Note: the PDK is modified. The flow below ran on IHP SG13G2 with a modified .lib file, in which the cells' delays, pin capacitances and power were randomly rescaled. The results are therefore not those of the original IHP SG13G2. The other PDK files (.lef, .gds, wire RC) are unchanged.

### config.mk
export PLATFORM = ihp-sg13g2
export DESIGN_NAME = ro_measure_ctrl
export DESIGN_NICKNAME = d
export VERILOG_FILES = /design/src/rtl/ro_measure_ctrl.sv
export SDC_FILE = /design/constraint.sdc
export NUM_CORES = 1
export LEC_CHECK = 0
export ABC_AREA = 0
export BUFFER_PORTS_ARGS = -buffer_cell sg13g2_buf_2
export CELL_PAD_IN_SITES_DETAIL_PLACEMENT = 0
export CELL_PAD_IN_SITES_GLOBAL_PLACEMENT = 1
export CORE_UTILIZATION = 35
export CTS_CLUSTER_DIAMETER = 60
export DETAILED_ROUTE_END_ITERATION = 16
export LIB_FILES = /design/modified/sg13g2_stdcell_typ_1p20V_25C.lib
export PLACE_DENSITY_LB_ADDON = 0.1
export SYNTH_ARGS = -nofsm -noshare
export SYNTH_HDL_FRONTEND = slang
export SYNTH_SLANG_ARGS = --single-unit
export TNS_END_PERCENT = 1
### constraint.sdc
create_clock -name clk -period 2.7 [get_ports clk]
set_input_delay 0.135 -clock clk [delete_from_list [all_inputs] [get_ports clk]]
set_output_delay 0.135 -clock clk [all_outputs]
set_load 0.02 [all_outputs]
### src/rtl/ro_measure_ctrl.sv
// ro_measure_ctrl: sweeps a ring-oscillator bank, one at a time,
// counting synchronised rising edges over a fixed clk window.
// Optional macro RO_MEAS_CONTINUOUS_EN: restart the next sweep
// straight from the last handshake while start is held high.
module ro_measure_ctrl #(
  parameter int NUM_RO = 4,
  parameter int SETTLE = 8,
  parameter int WINDOW = 1024,
  parameter int CNT_W  = 16,
  localparam int IDX_W = (NUM_RO > 1) ? $clog2(NUM_RO) : 1
) (
  input  logic              clk,
  input  logic              reset,
  input  logic              start,
  input  logic [NUM_RO-1:0] ro_q,
  output logic [NUM_RO-1:0] ro_en,
  output logic              busy,
  output logic              res_valid,
  input  logic              res_ready,
  output logic [IDX_W-1:0]  res_idx,
  output logic [CNT_W-1:0]  res_count,
  output logic              res_sat,
  output logic              done
);

  localparam int TMAX = (SETTLE > WINDOW) ? SETTLE : WINDOW;
  localparam int TW   = (TMAX > 1) ? $clog2(TMAX) : 1;

  localparam logic [TW-1:0]    SET_END  = TW'(SETTLE - 1);
  localparam logic [TW-1:0]    WIN_END  = TW'(WINDOW - 1);
  localparam logic [IDX_W-1:0] IDX_LAST = IDX_W'(NUM_RO - 1);
  localparam logic [CNT_W-1:0] CNT_MAX  = '1;

  typedef enum logic [1:0] {
    S_IDLE,
    S_SETTLE,
    S_COUNT,
    S_REPORT
  } state_t;

  state_t           state_q, state_d;
  logic [IDX_W-1:0] idx_q, idx_d;
  logic [TW-1:0]    tmr_q, tmr_d;
  logic [CNT_W-1:0] cnt_q, cnt_d;
  logic             sat_q, sat_d;
  logic             prev_q, prev_d;
  logic             done_q, done_d;

  logic sel;
  logic rise;
  logic last;

  assign sel  = ro_q[idx_q];
  assign rise = sel & ~prev_q;
  assign last = (idx_q == IDX_LAST);

  // State register
  always_ff @(posedge clk) begin
    if (reset) state_q <= S_IDLE;
    else       state_q <= state_d;
  end

  // Datapath registers: index, timer, counter, edge history, done
  always_ff @(posedge clk) begin
    if (reset) begin
      idx_q  <= '0;
      tmr_q  <= '0;
      cnt_q  <= '0;
      sat_q  <= 1'b0;
      prev_q <= 1'b0;
      done_q <= 1'b0;
    end else begin
      idx_q  <= idx_d;
      tmr_q  <= tmr_d;
      cnt_q  <= cnt_d;
      sat_q  <= sat_d;
      prev_q <= prev_d;
      done_q <= done_d;
    end
  end

  // Next-state logic
  always_comb begin
    state_d = state_q;
    case (state_q)
      S_IDLE: begin
        if (start) state_d = S_SETTLE;
      end
      S_SETTLE: begin
        if (tmr_q == SET_END) state_d = S_COUNT;
      end
      S_COUNT: begin
        if (tmr_q == WIN_END) state_d = S_REPORT;
      end
      S_REPORT: begin
        if (res_ready) begin
          if (!last) begin
            state_d = S_SETTLE;
          end else begin
`ifdef RO_MEAS_CONTINUOUS_EN
            state_d = start ? S_SETTLE : S_IDLE;
`else
            state_d = S_IDLE;
`endif
          end
        end
      end
      default: state_d = S_IDLE;
    endcase
  end

  // Datapath next values: timing, edge counting with saturation
  always_comb begin
    idx_d  = idx_q;
    tmr_d  = tmr_q;
    cnt_d  = cnt_q;
    sat_d  = sat_q;
    prev_d = prev_q;
    done_d = 1'b0;
    case (state_q)
      S_IDLE: begin
        idx_d = '0;
        tmr_d = '0;
      end
      S_SETTLE: begin
        // history reloaded so the window never opens on a false edge
        prev_d = sel;
        if (tmr_q == SET_END) begin
          tmr_d = '0;
          cnt_d = '0;
          sat_d = 1'b0;
        end else begin
          tmr_d = tmr_q + 1'b1;
        end
      end
      S_COUNT: begin
        prev_d = sel;
        if (rise) begin
          if (cnt_q == CNT_MAX) sat_d = 1'b1;
          else                  cnt_d = cnt_q + 1'b1;
        end
        if (tmr_q == WIN_END) tmr_d = '0;
        else                  tmr_d = tmr_q + 1'b1;
      end
      S_REPORT: begin
        if (res_ready) begin
          tmr_d = '0;
          if (last) begin
            idx_d  = '0;
            done_d = 1'b1;
          end else begin
            idx_d = idx_q + 1'b1;
          end
        end
      end
      default: ;
    endcase
  end

  // Outputs: one-hot enable only while settling or counting
  always_comb begin
    ro_en = '0;
    if (state_q == S_SETTLE || state_q == S_COUNT)
      ro_en[idx_q] = 1'b1;
    busy      = (state_q != S_IDLE);
    res_valid = (state_q == S_REPORT);
    res_idx   = idx_q;
    res_count = cnt_q;
    res_sat   = sat_q;
    done      = done_q;
  end

endmodule

### ihp-sg13g2_excerpts/config.mk
# Some lines of ihp-sg13g2/config.mk
# The design's config.mk overrides what is set with ?=.
export DONT_USE_CELLS += \
sg13g2_lgcp_1 \
sg13g2_sighold \
sg13g2_slgcp_1 \
sg13g2_dfrbp_2
export IO_PLACER_V ?= Metal2
export IO_PLACER_H ?= Metal3
export CORE_MARGIN ?= 17.5
export PLACE_DENSITY ?= 0.65
export MIN_ROUTING_LAYER    ?= Metal2
export MAX_ROUTING_LAYER    ?= Metal5
### ihp-sg13g2_excerpts/tech.lef
# Some lines of ihp-sg13g2/lef/sg13g2_tech.lef
LAYER Metal2
  TYPE ROUTING ;
  DIRECTION VERTICAL ;
  PITCH 0.48 ;
  WIDTH 0.20 ;
END Metal2
LAYER Metal3
  TYPE ROUTING ;
  DIRECTION HORIZONTAL ;
  PITCH 0.42 ;
  WIDTH 0.20 ;
END Metal3
LAYER Metal4
  TYPE ROUTING ;
  DIRECTION VERTICAL ;
  PITCH 0.48 ;
  WIDTH 0.20 ;
END Metal4
LAYER Metal5
  TYPE ROUTING ;
  DIRECTION HORIZONTAL ;
  PITCH 0.42 ;
  WIDTH 0.20 ;
END Metal5
# Some lines of ihp-sg13g2/lef/sg13g2_stdcell.lef
SITE CoreSite
  CLASS CORE ;
  SIZE 0.48 BY 3.78 ;
END CoreSite
### ihp-sg13g2_excerpts/setRC.tcl
# Some lines of ihp-sg13g2/setRC.tcl
# kohm/um and pF/um, for estimates until the routed wires are extracted.
set_layer_rc -layer Metal2 -resistance 2.53519E-03 -capacitance 1.69121E-04
set_layer_rc -layer Metal3 -resistance 1.54329E-03 -capacitance 1.82832E-04
set_layer_rc -layer Metal4 -resistance 6.31424E-04 -capacitance 1.66454E-04
set_layer_rc -layer Metal5 -resistance 6.84051E-04 -capacitance 8.57431E-05
set_wire_rc -signal -resistance 2.07259E-03 -capacitance 1.73072E-04
set_wire_rc -clock -resistance 2.48603E-03 -capacitance 1.44812E-04
### ihp-sg13g2_excerpts/modified/cells.lib
/* modified .lib: these are not the original PDK's values */
/* An excerpt, not the whole library; the values are the modified ones that the flow read. Cells:
   for some kinds of gate, the type with the most total area after synthesis of the first run. It
   also covers part of the worst setup path after synthesis of the first run. Delay tables are given
   for some arcs of that path, cut to the rows and columns near its slews and loads. Where several
   tables fit an arc's edges, the slowest sets its delay; tables that set no delay on this path are
   left out. The other tables are samples, cut to their first index points. Other cells, attributes
   and tables are omitted. */
/* /design/modified/sg13g2_stdcell_typ_1p20V_25C.lib (modified) */
library (sg13g2_stdcell_typ_1p20V_25C) {
  delay_model : table_lookup;
  capacitive_load_unit (1,pf);
  leakage_power_unit : "1pW";
  time_unit : "1ns";
  voltage_unit : "1V";
  nom_voltage : 1.2;
  power_lut_template (POWER_7x7ds1) {
    variable_1 : input_transition_time;
    variable_2 : total_output_net_capacitance;
  }
  lu_table_template (TIMING_DELAY_7x7ds1) {
    variable_1 : input_net_transition;
    variable_2 : total_output_net_capacitance;
  }
  power_lut_template (passive_POWER_7x1ds1) {
    variable_1 : input_transition_time;
  }
  cell (sg13g2_a21oi_1) {
    area : 9.072;
    cell_leakage_power : 160.268;
    pin (Y) {
      direction : "output";
      function : "!((A1*A2)+B1)";
    }
    pin (A1) {
      direction : "input";
      capacitance : 0.00340573;
    }
    pin (A2) {
      direction : "input";
      capacitance : 0.00344592;
    }
    pin (B1) {
      direction : "input";
      capacitance : 0.00325247;
    }
  }
  cell (sg13g2_a21oi_2) {
    area : 14.5152;
    pin (Y) {
      direction : "output";
      function : "!((A1*A2)+B1)";
      timing () {
        related_pin : "B1";
        timing_sense : negative_unate;
        timing_type : combinational;
        when : "(A1 * !A2)";
        cell_rise (TIMING_DELAY_7x7ds1) {
          index_1 ("0.0186, 0.0966, 0.174");
          index_2 ("0.001, 0.0468, 0.078");
          values ( \
            "0.0377872, 0.166566, 0.251668", \
            "0.062091, 0.199688, 0.285009", \
            "0.0762988, 0.231555, 0.317868" \
          );
        }
      }
    }
    pin (A1) {
      direction : "input";
      capacitance : 0.00656874;
    }
    pin (A2) {
      direction : "input";
      capacitance : 0.00687072;
    }
    pin (B1) {
      direction : "input";
      capacitance : 0.00637332;
    }
  }
  cell (sg13g2_and2_1) {
    area : 9.072;
    cell_leakage_power : 213.296;
    pin (X) {
      direction : "output";
      function : "(A*B)";
    }
    pin (A) {
      direction : "input";
      capacitance : 0.00264426;
    }
    pin (B) {
      direction : "input";
      capacitance : 0.00263756;
    }
  }
  cell (sg13g2_and3_2) {
    area : 12.7008;
    pin (X) {
      direction : "output";
      function : "(A*B*C)";
      timing () {
        related_pin : "C";
        timing_sense : positive_unate;
        timing_type : combinational;
        cell_fall (TIMING_DELAY_7x7ds1) {
          index_1 ("0.0186, 0.0966");
          index_2 ("0.001, 0.0468");
          values ( \
            "0.0737719, 0.134098", \
            "0.110578, 0.171567" \
          );
        }
      }
    }
    pin (A) {
      direction : "input";
      capacitance : 0.00265664;
    }
    pin (B) {
      direction : "input";
      capacitance : 0.00262492;
    }
    pin (C) {
      direction : "input";
      capacitance : 0.00262895;
    }
  }
  cell (sg13g2_buf_1) {
    area : 7.2576;
    cell_leakage_power : 145.618;
    pin (X) {
      direction : "output";
      function : "A";
      timing () {
        related_pin : "A";
        timing_sense : positive_unate;
        timing_type : combinational;
        cell_rise (TIMING_DELAY_7x7ds1) {
          index_1 ("0.0186, 0.0966");
          index_2 ("0.0234, 0.039, 0.0648");
          values ( \
            "0.0876394, 0.120757, 0.175422", \
            "0.113413, 0.146585, 0.201164" \
          );
        }
      }
    }
    pin (A) {
      direction : "input";
      capacitance : 0.00248973;
    }
  }
  cell (sg13g2_dfrbpq_1) {
    area : 48.9888;
    cell_leakage_power : 500.306;
    pin (Q) {
      direction : "output";
      function : "IQ";
      timing () {
        related_pin : "CLK";
        timing_sense : non_unate;
        timing_type : rising_edge;
        cell_rise (TIMING_DELAY_7x7ds1) {
          index_1 ("0.0186, 0.0966");
          index_2 ("0.039, 0.0648");
          values ( \
            "0.177464, 0.225617", \
            "0.2031, 0.251013" \
          );
        }
      }
    }
    pin (CLK) {
      direction : "input";
      capacitance : 0.00290816;
      internal_power () {
        rise_power (passive_POWER_7x1ds1) {
          index_1 ("0.0186, 0.0966, 0.174");
          values ( \
            "0.0199947, 0.0192955, 0.0193433" \
          );
        }
      }
    }
    pin (D) {
      direction : "input";
      capacitance : 0.0014906;
    }
    pin (RESET_B) {
      direction : "input";
      capacitance : 0.00534099;
    }
    ff (IQ,IQN) {
      clear : "RESET_B'";
      clocked_on : "CLK";
      next_state : "D";
    }
  }
  cell (sg13g2_inv_1) {
    area : 5.4432;
    cell_leakage_power : 119.076;
    pin (Y) {
      direction : "output";
      function : "!(A)";
      timing () {
        related_pin : "A";
        timing_sense : negative_unate;
        timing_type : combinational;
        cell_rise (TIMING_DELAY_7x7ds1) {
          index_1 ("0.0186, 0.0966");
          index_2 ("0.001, 0.0234");
          values ( \
            "0.0240607, 0.0993294", \
            "0.0466051, 0.149033" \
          );
        }
      }
    }
    pin (A) {
      direction : "input";
      capacitance : 0.00309685;
    }
  }
  cell (sg13g2_mux4_1) {
    area : 38.1024;
    cell_leakage_power : 464.975;
    pin (X) {
      direction : "output";
      function : "(A0*(!S0*!S1))+(A1*(S0*!S1))+(A2*(!S0*S1))+(A3*(S0*S1))";
      timing () {
        related_pin : "S0";
        timing_sense : negative_unate;
        timing_type : combinational;
        when : "(A2 * !A3 * S1)";
        cell_fall (TIMING_DELAY_7x7ds1) {
          index_1 ("0.0966, 0.174");
          index_2 ("0.001, 0.0234");
          values ( \
            "0.232084, 0.312079", \
            "0.257088, 0.336996" \
          );
        }
      }
    }
    pin (A0) {
      direction : "input";
      capacitance : 0.00314411;
    }
    pin (A1) {
      direction : "input";
      capacitance : 0.00311851;
    }
    pin (A2) {
      direction : "input";
      capacitance : 0.00314259;
    }
    pin (A3) {
      direction : "input";
      capacitance : 0.00321238;
    }
    pin (S0) {
      direction : "input";
      capacitance : 0.00932112;
    }
    pin (S1) {
      direction : "input";
      capacitance : 0.0056704;
    }
  }
  cell (sg13g2_nand3_1) {
    area : 9.072;
    cell_leakage_power : 148.214;
    pin (Y) {
      direction : "output";
      function : "!(A*B*C)";
      timing () {
        related_pin : "A";
        timing_sense : negative_unate;
        timing_type : combinational;
        cell_rise (TIMING_DELAY_7x7ds1) {
          index_1 ("0.0186, 0.0966, 0.174");
          index_2 ("0.001, 0.0234");
          values ( \
            "0.0212634, 0.0741914", \
            "0.0409142, 0.109865", \
            "0.0506653, 0.138214" \
          );
        }
      }
    }
    pin (A) {
      direction : "input";
      capacitance : 0.0024478;
    }
    pin (B) {
      direction : "input";
      capacitance : 0.00255807;
    }
    pin (C) {
      direction : "input";
      capacitance : 0.00253229;
    }
  }
  cell (sg13g2_nor2_1) {
    area : 7.2576;
    cell_leakage_power : 102.825;
    pin (Y) {
      direction : "output";
      function : "!(A+B)";
      timing () {
        related_pin : "A";
        timing_sense : negative_unate;
        timing_type : combinational;
        cell_rise (TIMING_DELAY_7x7ds1) {
          index_1 ("0.0186, 0.0966");
          index_2 ("0.001, 0.0234");
          values ( \
            "0.0343973, 0.141792", \
            "0.0538007, 0.167313" \
          );
        }
      }
      internal_power () {
        related_pin : "B";
        rise_power (POWER_7x7ds1) {
          index_1 ("0.0186, 0.0966");
          index_2 ("0.001, 0.0234");
          values ( \
            "0.00270526, 0.00321125", \
            "0.00260423, 0.00290449" \
          );
        }
      }
    }
    pin (A) {
      direction : "input";
      capacitance : 0.00282783;
    }
    pin (B) {
      direction : "input";
      capacitance : 0.00271473;
    }
  }
  cell (sg13g2_o21ai_1) {
    area : 9.072;
    cell_leakage_power : 200.091;
    pin (Y) {
      direction : "output";
      function : "!((A1+A2)*B1)";
      timing () {
        related_pin : "A1";
        timing_sense : negative_unate;
        timing_type : combinational;
        cell_rise (TIMING_DELAY_7x7ds1) {
          index_1 ("0.0186, 0.0966, 0.174");
          index_2 ("0.001, 0.0234, 0.039");
          values ( \
            "0.0721888, 0.241517, 0.357463", \
            "0.102976, 0.276515, 0.392766", \
            "0.122995, 0.306466, 0.423143" \
          );
        }
      }
      internal_power () {
        related_pin : "B1";
        rise_power (POWER_7x7ds1) {
          index_1 ("0.0186, 0.0966");
          index_2 ("0.001, 0.0234, 0.039");
          values ( \
            "0.00255469, 0.00332939, 0.00331789", \
            "0.00232333, 0.00297335, 0.00303214" \
          );
        }
      }
    }
    pin (A1) {
      direction : "input";
      capacitance : 0.0030344;
    }
    pin (A2) {
      direction : "input";
      capacitance : 0.00300654;
    }
    pin (B1) {
      direction : "input";
      capacitance : 0.00288867;
    }
  }
  cell (sg13g2_or4_1) {
    area : 14.5152;
    cell_leakage_power : 179.958;
    pin (X) {
      direction : "output";
      function : "(A+B+C+D)";
      timing () {
        related_pin : "A";
        timing_sense : positive_unate;
        timing_type : combinational;
        cell_rise (TIMING_DELAY_7x7ds1) {
          index_1 ("0.0186, 0.0966, 0.174");
          index_2 ("0.001, 0.0234, 0.039");
          values ( \
            "0.0520135, 0.105637, 0.13966", \
            "0.0851851, 0.138691, 0.172725", \
            "0.108107, 0.162564, 0.196474" \
          );
        }
      }
    }
    pin (A) {
      direction : "input";
      capacitance : 0.00261373;
    }
    pin (B) {
      direction : "input";
      capacitance : 0.00252212;
    }
    pin (C) {
      direction : "input";
      capacitance : 0.00248903;
    }
    pin (D) {
      direction : "input";
      capacitance : 0.00240611;
    }
  }
  cell (sg13g2_tiehi) {
    area : 7.2576;
    cell_leakage_power : 83.6152;
    pin (L_HI) {
      direction : "output";
      function : "1";
    }
  }
  cell (sg13g2_xor2_1) {
    area : 14.5152;
    cell_leakage_power : 219.932;
    pin (X) {
      direction : "output";
      function : "(A^B)";
      timing () {
        related_pin : "A";
        timing_sense : non_unate;
        timing_type : combinational;
        cell_rise (TIMING_DELAY_7x7ds1) {
          index_1 ("0.0186, 0.0966, 0.174");
          index_2 ("0.001, 0.0234");
          values ( \
            "0.0399338, 0.129654", \
            "0.0593909, 0.152162", \
            "0.071298, 0.171108" \
          );
        }
      }
    }
    pin (A) {
      direction : "input";
      capacitance : 0.00626234;
    }
    pin (B) {
      direction : "input";
      capacitance : 0.00559781;
    }
  }
}
The following results are with the modified .lib, not the original.
=== Word-level counts from Yosys, hierarchy flattened ===
Index checks and enable logic that the tools add are counted.

* Muxes and demuxes: 27
* Bitwise gates (word level): 4
* $lt $le $gt $ge: 2
* Equality and inequality tests: 14
* Add/sub/neg operators: 3
* Reductions and logical operators: 12

{| class="wikitable"
|+ Operators with widths
! kind !! number
|-
| 16-bit 2-to-1 mux || 3
|-
| 10-bit case mux with 4 select lines || 1
|-
| 16-bit case mux with 2 select lines || 1
|-
| 10-bit 2-to-1 mux || 3
|-
| 16-bit by 1-bit adder with 16-bit output (second input constant) || 1
|-
| 16-bit == test (second input constant) || 1
|-
| 2-bit 2-to-1 mux || 6
|-
| 2-bit != test (second input constant) || 6
|-
| 4-bit AND reduction || 3
|-
| 10-bit by 1-bit adder with 10-bit output (second input constant) || 1
|-
| 10-bit == test (second input constant) || 1
|-
| 10-bit by 3-bit == test with 1-bit output (second input constant) || 1
|-
| 2-bit case mux with 4 select lines || 1
|-
| 1-bit 2-to-1 mux || 7
|-
| 2-bit == test (second input constant) || 3
|-
| 2-bit nonzero test || 3
|-
| 4-bit 2-to-1 mux || 1
|-
| 2-bit case mux with 2 select lines || 1
|-
| 2-bit by 3-bit < comparator with 1-bit output (second input constant) || 1
|-
| 1-bit inverter || 3
|-
| 3-bit OR reduction || 1
|-
| 2-bit by 1-bit adder with 2-bit output (second input constant) || 1
|-
| 1-bit binary-select mux with 2-bit select || 1
|-
| 1-bit demux with 2-bit select || 1
|-
| 10 further kinds || 10
|}

* Register bits: 33
* Input bits: 8

=== Logic depth before layout (Yosys ltp) ===
Gate-level depths: netlist of the first run.

* Depth after elaboration: 5
* Gate-level depth with buffers: 6

=== Worst setup path after synthesis of the first run ===
OpenSTA, ideal clock, no wires.

* Path type: reg-to-reg
* From: register idx_q[1], in the netlist res_idx[1]
* To: register cnt_q[11], in the netlist res_count[11]
* Path buffers: 1
* Slack: 1.688 ns
* Data arrival time: 0.925 ns
* Cell stages (with the launch flop): 7
* Cells stage by stage: dfrbpq_1 -> mux4_1 -> and3_2 -> a21oi_2 -> buf_1 -> a221oi_1 -> o21ai_1

* Word-level cells in the longest chain between the ends: 5

{| class="wikitable"
|+ RTL lines
! what !! line !! text
|-
| start: declaration || 42 || <nowiki>logic [IDX_W-1:0] idx_q, idx_d;</nowiki>
|-
| start signal: assignment || 73 || <nowiki>idx_q <= idx_d;</nowiki>
|-
| 1-bit binary-select mux with 2-bit select || 53 || <nowiki>assign sel = ro_q[idx_q];</nowiki>
|-
| 1-bit 2-to-1 mux (implied by the code) || 53 ||
|-
| 1-bit bitwise AND || 54 || <nowiki>assign rise = sel & ~prev_q;</nowiki>
|-
| 2-bit != test (no line) || -- ||
|-
| 4-bit AND reduction (no line) || -- ||
|-
| end signal: assignment || 75 || <nowiki>cnt_q <= cnt_d;</nowiki>
|-
| end: declaration || 44 || <nowiki>logic [CNT_W-1:0] cnt_q, cnt_d;</nowiki>
|}

No other way between the ends. The select of a mux whose other input is x is not followed.
A chain may end at the register's enable or synchronous reset.

=== Worst setup path in the final report of the first run ===
* From: register cnt_q[0], in the netlist res_count[0]
* To: register cnt_q[8], in the netlist res_count[8]

* Word-level cells in the longest chain between the ends: 4

{| class="wikitable"
|+ RTL lines
! what !! line !! text
|-
| 16-bit by 1-bit adder with 16-bit output || 140 || <nowiki>else cnt_d = cnt_q + 1'b1;</nowiki>
|-
| 16-bit 2-to-1 mux || 139 || <nowiki>if (cnt_q == CNT_MAX) sat_d = 1'b1;</nowiki>
|-
| 16-bit 2-to-1 mux || 138 || <nowiki>if (rise) begin</nowiki>
|-
| 16-bit case mux with 2 select lines || 120 || <nowiki>case (state_q)</nowiki>
|}

Parallel ways exist; a longest one is shown, timed or not. The select of a mux whose other input is x is not followed.

=== Cells and area after synthesis of the first run, for the excerpt's cell types ===
{| class="wikitable"
|+ Cells by type
! library cell !! number !! total area (µm²)
|-
| dfrbpq_1 || 33 || 1616.6
|-
| o21ai_1 || 32 || 290.3
|-
| nor2_1 || 25 || 181.4
|-
| a21oi_1 || 17 || 154.2
|-
| nand3_1 || 17 || 154.2
|-
| or4_1 || 10 || 145.2
|-
| xor2_1 || 7 || 101.6
|-
| inv_1 || 16 || 87.1
|-
| buf_1 || 10 || 72.6
|-
| and2_1 || 6 || 54.4
|-
| mux4_1 || 1 || 38.1
|-
| a21oi_2 || 1 || 14.5
|-
| and3_2 || 1 || 12.7
|-
| tiehi || 1 || 7.3
|-
| other types (20) || 72 || 758.3
|-
| all cells || 249 || 3688.6
|}

=== Cell delays on the worst setup path before layout of the first run ===
OpenSTA, ideal clock, no wires.

* Path type: reg-to-reg
* Launch clock arrival: 0.0000 ns

{| class="wikitable"
|+ Arc by arc
! library cell !! pins !! transitions !! input slew (ns) !! load (pF) !! cell delay (ns)
|-
| dfrbpq_1 || CLK to Q || rise to rise || 0.0000 || 0.0448 || 0.1821
|-
| mux4_1 || S0 to X || rise to fall || 0.1264 || 0.0078 || 0.2660
|-
| and3_2 || C to X || fall to fall || 0.0533 || 0.0150 || 0.1087
|-
| a21oi_2 || B1 to Y || fall to rise || 0.0364 || 0.0149 || 0.0830
|-
| buf_1 || A to X || rise to rise || 0.0837 || 0.0309 || 0.1250
|-
| a221oi_1 || C1 to Y || rise to fall || 0.1018 || 0.0030 || 0.0542
|-
| o21ai_1 || A1 to Y || fall to rise || 0.0948 || 0.0015 || 0.1060
|}

* Data arrival time: 0.9250 ns
* Data required time: 2.6132 ns
* Slack: 1.6882 ns

The following results are with the modified .lib, not the original.
==> results of run 1 <==
cell type report:
type,count,area (um2)
clock buffer,9,131
sequential,33,1620
tie,33,240
multi-input combinational,188,1890
clock inverter,7,38.1
inverter,16,87.1
fill,657,5640
timing repair buffer,48,408
metal layers:
metal	wire length (um)	share of wire, %
Metal5	2	0.026
Metal4	123	1.6
Metal3	3130	41
Metal2	4360	57
state kept, by name, indices dropped and copies added, names as in the netlist:
register / flops
res_count: 16
tmr_q: 10
res_idx: 2
state_q: 2
done: 1
prev_q: 1
res_sat: 1
through the flow:
stage | hold WS, ns | std cells | setup WS [ns]
3_3_place_gp | 0.207 | 318 | 1.43
5_1_grt | 0.0584 | 334 | 1.27
6_report | 0.0706 | 334 | 1.37
4_1_cts | 0.0615 | 334 | 1.40
3_5_place_dp | 0.216 | 318 | 1.41
2_1_floorplan | 0.196 | 281 | 1.69
cells by family after synthesis:
logic type,Yosys count
compound gates,61
xor+xnor,8
buf+inv,27
flops,33
mux,1
other cells,1
simple gates,118
placed cells by master (no fill, tap or decap), drive strengths merged, types with 7 or more instances in the layout:
| master | instances |
|---|---|
| tiehi | 33 |
| nor3 | 12 |
| nand3 | 17 |
| or4 | 10 |
| nor2 | 25 |
| dfrbpq | 33 |
| a221oi | 7 |
| inv | 23 |
| nand2 | 15 |
| nand4 | 10 |
| a21oi | 18 |
| xor2 | 7 |
| buf | 57 |
| o21ai | 32 |
| nand2b | 8 |
path summary, 6_finish.rpt:
path / startpoint / to / slack [ns] / cells after the start
worst max register to register: res_count[0] / res_count[8] / 1.37 / 5
worst min register to register: prev_q / prev_q / 0.22 / 2
worst max-delay path: res_count[0] / res_count[8] / 1.37 / 5
worst min-delay path: reset / res_idx[1] / 0.07 / 2
worst max-delay path, stage by stage (launching register included):
cell and delay, ns:
dfrbpq_1 0.16, nand4_1 0.21, or4_1 0.27, o21ai_1 0.40
or4_1 0.15, a21oi_1 0.05
where the power goes:
| part | internal, W | switching [W] |
|---|---|---|
| clock | 0.000194 | 0.000137 |
| combinational | 0.0000548 | 0.0000692 |
| sequential | 0.00122 | 0.00000548 |
| total | 0.00147 | 0.000212 |
==> impl_results.md, run 1 <==
- Post-CTS Resized: 0
- Avg WL per Cell: approximately 23 um
- Top_reg_cell synth: dfrbpq_1
- Final Cycle Share: about 49%
- Global-route track usage on Metal3: 8.37%
- GRT Metal2 Usage: between 15 and 20%
- Max-fanout violation count: 0
- Antenna fix cells: 0
- Synth top area share: a little over two fifths
- Setup TNS Final: 0 ns
- Finished Core Util: ~44%
- CP Max Fanout: 8
- DR iter-0 viols: between 90 and 100
- Most frequent cell after synthesis: dfrbpq_1
- Power Total: about 0.0017 W
- CTS Hold Bufs: 0
- Post-CTS Setup Bufs: 0
- NumNets Final: around 340
- CP Capture Type: register
- # setup viols final: 0
- Register area share after synthesis: 43.8%
- Die Wd: approximately 140 um
- DR vias/cell: just under 6
- Pre-antenna DRT Iters: 4
- Gr ovfl total: 0
- Slew HR: a little over 80%
- Rows: 26
- CTS clk-pin slew, worst paths: about 0.03 ns
- Max-slew violation count: 0
- Clk Latency, worst-skew pair: around 0.17 ns
- Largest net degree at the start of global routing: 9
- Core Area: between 0.01 and 0.015 mm2
- Kind of critical path: reg2reg
- Library cells used by synthesis: 34
- Detail Placement HPWL: approximately 5700 um
- Port Buf Inserts: 33
- First-pass GRT wire length: between 10000 and 15000 um
- Yosys top cell by area: dfrbpq_1
- Status: finished clean
- LEAKAGE: 512 nW
- Tap Count: 0
- Compound-Gate Fraction of Synth Area: 16.5%
- Xor-xnor portion of the synthesized cell area: approximately 3.1%
- Post-synthesis cell count: about 250
- Max Cap Viol: 0
- Crit path DAT: about 1.4 ns
- Metal4 Use GR: 0%
- DR vias: about 2000
- DRT Wirelength: approximately 7600 um
- Most frequent cells after synthesis: dfrbpq_1, o21ai_1, nor2_1
- IO Pins: 34
- Synth Register Bits: 33
- Simple-gate share of the synthesized area: a little under a third
- DRC viols: 0
- Cell Area, Synth: 0.00369 mm2
- Final Hold Fails: 0
- CTS tree: done
- Share of cells above drive strength 1: ~14%
- Minimum clock period: between 1 and 1.5 ns
- Final instance area: 0.00441 mm2
- Setup crit start kind: register
- RSZ-0062 raised after global routing: false
- Routability Congestion: about 0.47
- Worst path required time: approximately 2.8 ns
- Die height: approximately 140 um
- Power per standard cell area: about 380 mW/mm2
- Worst-margin pin slew: between 0.4 and 0.5 ns
- Largest family of logic cells by synthesized area: simple AND/OR/NAND/NOR gates
- GRT Total Usage: under 10%
- Clock sinks: 33
- Area Growth Syn to Fin: 19.6%
- Placed inst area: 0.00424 mm2
- CTS H-tree lvls: 3
- Peak VDD IR: between 0.002 and 0.0025 V
- Final ANT Viol Nets: 0
- Worst hold path type: in2reg
- Initial Util: between 30% and 40%
- Cts bufs inserted: 9
- Root buf cell: buf_4
- CTS max path bufs: 2
- Ranking of synthesized cells by area: dfrbpq_1, o21ai_1, nor2_1
- Synth warn: 1
- Initial antenna violation count: 0
- F_max: between 700 and 800 MHz
- Number of global-route vias before repair: approximately 2000
- Syn_area_per_cell: around 15 um2
- Mux contribution to synthesized area: under 10%
- Most Crowded Layer GR: Metal2
- Die Area: ~0.019 mm2
- Clock skew: 0.00509 ns
(Power assumes the default switching activity.)
==> run 2: changes to the inputs <==
--- a/config.mk
+++ b/config.mk
@@ -5,7 +5,7 @@
 export SDC_FILE = /design/constraint.sdc
 export NUM_CORES = 1
 export LEC_CHECK = 0
-export ABC_AREA = 0
+export ABC_AREA = 1
 export BUFFER_PORTS_ARGS = -buffer_cell sg13g2_buf_2
 export CELL_PAD_IN_SITES_DETAIL_PLACEMENT = 0
 export CELL_PAD_IN_SITES_GLOBAL_PLACEMENT = 1
==> constraint.sdc (replaced) <==
create_clock -name clk -period 1.21 [get_ports clk]
set_input_delay 0.0605 -clock clk [delete_from_list [all_inputs] [get_ports clk]]
set_output_delay 0.0605 -clock clk [all_outputs]
set_load 0.02 [all_outputs]
The following results are with the modified .lib, not the original.
==> run 2 against run 1 <==
Against the previous run:
- non-clock buffer count rose by 18
- cell count up 12%
- worst setup slack worse by 1.3 ns
- sequential share of layout area down 0.31 points
- via count fell by 7.9%
- area after synthesis down 3.7%
- global-route usage fell by 0.87 points
- clock-buffer cell count did not move
- routed wire length shrank 17%
- first-iteration DRC count down 12%
==> impl_results.md, run 2 <==
- F_max: around 840 MHz
- Most frequent cell after synthesis: nor2_1
- Worst-margin pin slew: between 0.15 and 0.2 ns
- Peak VDD IR: 0.00958 V
- Hold wc startpoint: reset
- CTS tree: done
- # setup viols final: 0
- Cells on worst reg2reg path: 13
- Cts bufs inserted: 9
- Gr ovfl total: 0
- Finished Core Util: 45.2%
- Power per standard cell area: roughly 1200 mW/mm2
- Synth top area share: a little under half
- Core Area: about 0.01 mm2
- Worst hold path type: in2reg
- Hold EP: res_idx[1]
- GRT Total Usage: about 5%
- Routed wl Metal3: roughly 2800 um
- CTS max path bufs: 2
- LEAKAGE: ~490 nW
- Avg WL per Cell: ~17 um
- Die Wd: between 100 and 150 um
- Slew HR: a little over 90%
- Initial antenna violation count: 0
- DR vias: between 1500 and 2000
- Number of global-route vias before repair: ~1800
- Die Area: ~0.018 mm2
- Port Buf Inserts: 33
- Final Hold Fails: 0
- Most frequent cells after synthesis: nor2_1, nand2_1, inv_1
- CP Max Fanout: 6
- Die height: 136 um
- Worst reg2reg setup slack: 0.03 ns
- Metal4 WL post-DR: ~27 um
- Clock sinks: 33
- RSZ-0062 raised after global routing: true
- Crit path DAT: approximately 1.3 ns
- Commonest non-fill, non-tap cells in the layout: nor2_1, inv_1, nand2_1
- IO Pins: 34
- Library cells used by synthesis: 24
- Final ANT Viol Nets: 0
- Max-fanout violation count: 0
- Minimum clock period: 1.18 ns
- CP Capture Type: register
- NumNets Final: approximately 380
- RR Endpoint: res_count[5]
- Metal2 WL: 3560 um
- Detail Placement HPWL: 5050 um
- Post-synthesis cell count: roughly 270
- Max-slew violation count: 0
- Final Cycle Share: between 90% and 100%
- Share of cells above drive strength 1: about 19%
- Register area share after synthesis: ~46%
- DRC viols: 0
- DRT Wirelength: ~6400 um
- Antenna fix cells: 0
- Largest net degree at the start of global routing: 9
- Worst path required time: 1.30 ns
- Pre-antenna DRT Iters: 4
- Cell Area, Synth: 0.00355 mm2
- Routability Congestion: roughly 0.46
- Max Cap Viol: 0
- Area Growth Syn to Fin: 25.5%
- Clock skew: just over 0.003 ns
- Yosys top cell by area: dfrbpq_1
- Top_reg_cell synth: dfrbpq_1
- Root buf cell: buf_4
- CTS H-tree lvls: 3
- Hold Crit Depth: 2
- Final setup margin: between 0.02 and 0.03 ns
- Dpl ws: ~0.0049 ns
- Commonest non-fill, non-tap cell in the layout: nor2_1
- Tap Count: 0
- First-pass GRT wire length: between 10000 and 15000 um
- Status: finished clean
- CTS clk-pin slew, worst paths: 0.03 ns
- Power Total: about 0.0054 W
- Ranking of synthesized cells by area: dfrbpq_1, nor2_1, nand2_1
- Syn_area_per_cell: around 13 um2
- Synth Register Bits: 33
- Max FFs per register: 16
- Reg2reg start: res_count[1]
- DR vias/cell: 4.86
- Clk Latency, worst-skew pair: ~0.17 ns
- Synth warn: 1
- Initial Util: between 30% and 40%
- Rows: 26
- DR iter-0 viols: 80
- Kind of critical path: reg2reg
- Setup crit start kind: register
[run 2: changes by cell type after synthesis, moves of 10 or more]
cell     change
nand3_1     +12
nand2_1     +26
nor2_1      +24
nor2b_1     +11
nor2_2      +10
a21oi_1     -10
inv_1       +18
or4_1       -10
o21ai_1     -29
[run 2: cell type report]
cell class	instances	area (um2)
multi-input combinational	189	1640
inverter	38	220
sequential	33	1620
clock inverter	7	38.1
tie	33	240
timing repair buffer	66	568
fill	660	5400
clock buffer	9	131
[run 2: critical path: stages, from the launching register on]
cell and delay, ns:
dfrbpq_1 0.12, nand2_2 0.05, nor3_2 0.08, nand4_1 0.12, nor3_2 0.10, nand4_1 0.13
nor3_2 0.10, nand4_1 0.08, buf_2 0.08, buf_4 0.06, buf_4 0.06, nand3_1 0.03
nand2_1 0.04, nor2_1 0.04
[run 2: how the worst max path moves through the flow]
| stage | slack (ns) | from | cells past startpoint | endpoint |
|---|---|---|---|---|
| 6_report | 0.03 | res_count[1] | 13 | res_count[5] |
| 5_1_grt | -0.1 | res_count[1] | 13 | res_count[5] |
| 4_1_cts | 0.02 | res_count[3] | 13 | res_count[5] |
| 3_5_place_dp | 0.005 | res_count[3] | 12 | res_count[2] |
| 3_3_place_gp | 0.04 | res_count[3] | 12 | res_count[5] |
| 2_1_floorplan | 0.009 | res_count[1] | 13 | res_count[0] |
[run 2: stage by stage]
stage	hold WS, ns	cell area, um2	cells	setup TNS (ns)
4_1_cts	0.0302	4390	368	0
3_3_place_gp	0.210	4210	350	0
6_report	0.0313	4460	375	0
5_1_grt	0.0276	4460	375	-0.999
3_5_place_dp	0.212	4210	350	0
2_1_floorplan	0.101	3780	299	0
[run 2: metal layers]
metal	global-route usage [%]	vias up	part of all wire, %
Metal1	-	1053	-
Metal2	12.6	755	56
Metal3	7.89	13	44
Metal4	0	0	0.42
Metal5	0	-	0
[run 2: cell families (layout without fill, tap and decap cells)]
family / after synthesis / in the layout / share of synthesized area [%]
compound gates: 12 / 12 / 3.37
simple gates: 177 / 177 / 42.7
buf+inv: 44 / 120 / 8.23
flops: 33 / 33 / 45.5
other cells: 1 / 33 / 0.204
[run 2: report_power, final]
part	switching (W)	internal, W
registers	0.000122	0.00320
clock network	0.000283	0.000433
logic	0.000653	0.000710
[run 2: timing repair]
item | 4_1_cts | 5_1_grt
hold buffers | 0 | 0
setup endpoints to repair | 5 | 17
resized for setup | 0 | 6
cloned | 0 | 0
setup buffers | 2 | 7
pin swaps | 0 | 6
==> run 3: changes to the inputs <==
--- a/config.mk
+++ b/config.mk
@@ -5,12 +5,11 @@
 export SDC_FILE = /design/constraint.sdc
 export NUM_CORES = 1
 export LEC_CHECK = 0
-export ABC_AREA = 1
+export ABC_AREA = 0
 export BUFFER_PORTS_ARGS = -buffer_cell sg13g2_buf_2
 export CELL_PAD_IN_SITES_DETAIL_PLACEMENT = 0
 export CELL_PAD_IN_SITES_GLOBAL_PLACEMENT = 1
 export CORE_UTILIZATION = 35
-export CTS_CLUSTER_DIAMETER = 60
 export DETAILED_ROUTE_END_ITERATION = 16
 export LIB_FILES = /design/modified/sg13g2_stdcell_typ_1p20V_25C.lib
 export PLACE_DENSITY_LB_ADDON = 0.1
The following results are with the modified .lib, not the original.
==> run 3 against run 2 <==
Against the previous run:
- worst hold slack got worse by 0.0034 ns
- register-to-register slack better by 0.13 ns
- clock power is 3.5% higher
- non-clock buffer count decreased by 6
- clock-buffer cell count unchanged
- die area grew 2.9%
- routed wire length increased by 20%
- cell count decreased by 7.7%
- global-route usage rose by 0.91 points
- first-iteration DRC count is 30% higher
- via count grew 7.4%
- largest cell class unchanged
==> impl_results.md, run 3 (synthesis results as in run 1) <==
- Avg WL per Cell: between 20 and 25 um
- DRT Wirelength: 7640 um
- Pre-antenna DRT Iters: 4
- Number of global-route vias before repair: roughly 2000
- Worst path max stage delay: about 0.27 ns
- Status: finished clean
- Kind of critical path: reg2reg
- Max-slew violation count: 0
- CP Max Fanout: 7
- Clk pwr share: roughly a fifth
- Critical path's slowest cell: mux4_1
- Clk Latency, worst-skew pair: ~0.17 ns
- Comb pwr share: under 10%
- Sequential power share: approximately 73%
- Final Hold Fails: 0
- Placed insts: 330
- Detail Placement HPWL: just under 6000 um
- NumNets Final: approximately 350
- Tap Count: 0
- Area Growth Syn to Fin: 21.9%
- Switching Share: between 10% and 20%
- Cts bufs inserted: 9
- Peak VDD IR: roughly 0.0037 V
- Die Wd: about 140 um
- Hold Crit Depth: 2
- Setup crit start kind: register
- Worst hold path type: in2reg
- DRC viols: 0
- Rows: 26
- Crit path DAT: between 1 and 1.5 ns
- Max-fanout violation count: 0
- Clock sinks: 33
- CTS tree: done
- Worst path required time: around 1.3 ns
- Final instance area: about 0.0045 mm2
- Sw power: between 0.0004 and 0.0005 W
- Initial Util: between 30% and 40%
- Post-CTS Setup Bufs: 0
- Minimum clock period: 1.06 ns
- Max FFs per register: 16
- Largest net degree at the start of global routing: 9
- Gr ovfl total: 0
- Final cell count without fillers: 346
- Root buf cell: buf_4
- Die height: 138 um
- Slew HR: 86.8%
- Post-CTS Resized: 0
- F_max: 947 MHz
- First-pass GRT wire length: between 10000 and 15000 um
- Final ANT Viol Nets: 0
- CTS H-tree lvls: 3
- # setup viols final: 0
- DR iter-0 viols: approximately 100
- Int Power: about 0.0033 W
- CP Capture Type: register
- Cells on worst reg2reg path: 6
- Worst-margin pin slew: 0.330 ns
- Antenna fix cells: 0
- DR vias/cell: between 5 and 6
- Routability Congestion: 0.483
- Die Area: roughly 0.019 mm2
- Final Cycle Share: just under 90%
- DR vias: 1955
- Port Buf Inserts: 33
- Power per standard cell area: 837 mW/mm2
- Max Cap Viol: 0
- Share of cells above drive strength 1: approximately 14%
- Setup TNS Final: 0 ns
- GRT Total Usage: 5.89%
- Initial antenna violation count: 0
- CTS clk-pin slew, worst paths: 0.03 ns
- IO Pins: 34
- FILL cells: approximately 640
- Placed inst area: ~0.0043 mm2
- LEAKAGE: between 500 and 600 nW
- Crit path cell chain: mux4_1, and3_2, a21oi_2, buf_1, o21ai_1, a21oi_1
- RSZ-0062 raised after global routing: false
- Clock skew: 0.00553 ns
- CTS max path bufs: 2
- CTS Hold Bufs: 0
- Commonest non-fill, non-tap cells in the layout: dfrbpq_1, tiehi, buf_2
- Core Area: about 0.01 mm2
[run 3: changes by cell type in the layout (fill, tap and decap cells not counted), sizes merged, moves of 7 or more]
cell	before	now
nor2b	12	2
nand3	29	17
nor2	59	25
xor2	0	7
inv	45	23
nand2	43	15
or4	0	10
a21oi	7	18
o21ai	3	32
[run 3: cell type report]
type	count	area, um2	share of cell area [%]
multi-input combinational	188	1890	42.0
sequential	33	1620	35.9
timing repair buffer	60	495	11.0
tie	33	240	5.32
clock buffer	9	131	2.90
inverter	16	87.1	1.94
clock inverter	7	38.1	0.847
[run 3: critical path, delay by kind of cell (launching register included)]
family | cells | cell delay, ns
AND/OR/NAND/NOR | 1 | 0.13
AO/OA/AOI/OAI | 3 | 0.27
multiplexers | 1 | 0.27
flip-flops | 1 | 0.18
buffers and inverters | 1 | 0.14
[run 3: final timing paths]
check,start,endpoint,slack [ns]
setup / recovery,res_idx[1],res_count[14],0.15
hold / removal,reset,res_idx[0],0.03
setup reg to reg,res_idx[1],res_count[14],0.15
hold reg to reg,prev_q,prev_q,0.21
[run 3: power by group through the flow]
stage | clock [W] | combinational [W] | sequential (W)
after floorplan | 0 | 0.000189 | 0.00276
after global placement | 0 | 0.000291 | 0.00276
after detailed placement | 0 | 0.000290 | 0.00276
after CTS | 0.000768 | 0.000291 | 0.00273
after global routing | 0.000819 | 0.000323 | 0.00273
final | 0.000741 | 0.000290 | 0.00274
[run 3: metal layers]
metal	wire length, um	GRT usage [%]	share of wire (%)
Metal2	4380	15.9	57
Metal3	3160	8.60	41
Metal4	100	0	1.3
Metal5	0	0	0
[run 3: stage by stage]
stage	total power, W	setup slack [ns]	hold WS, ns	utilization [%]
CTS	0.00379	0.147	0.0243	44.8
detailed placement	0.00305	0.157	0.209	43.1
global route	0.00388	0.0372	0.0240	44.8
floorplan	0.00295	0.198	0.184	-
finish	0.00377	0.154	0.0280	44.8
global placement	0.00305	0.147	0.204	43.1
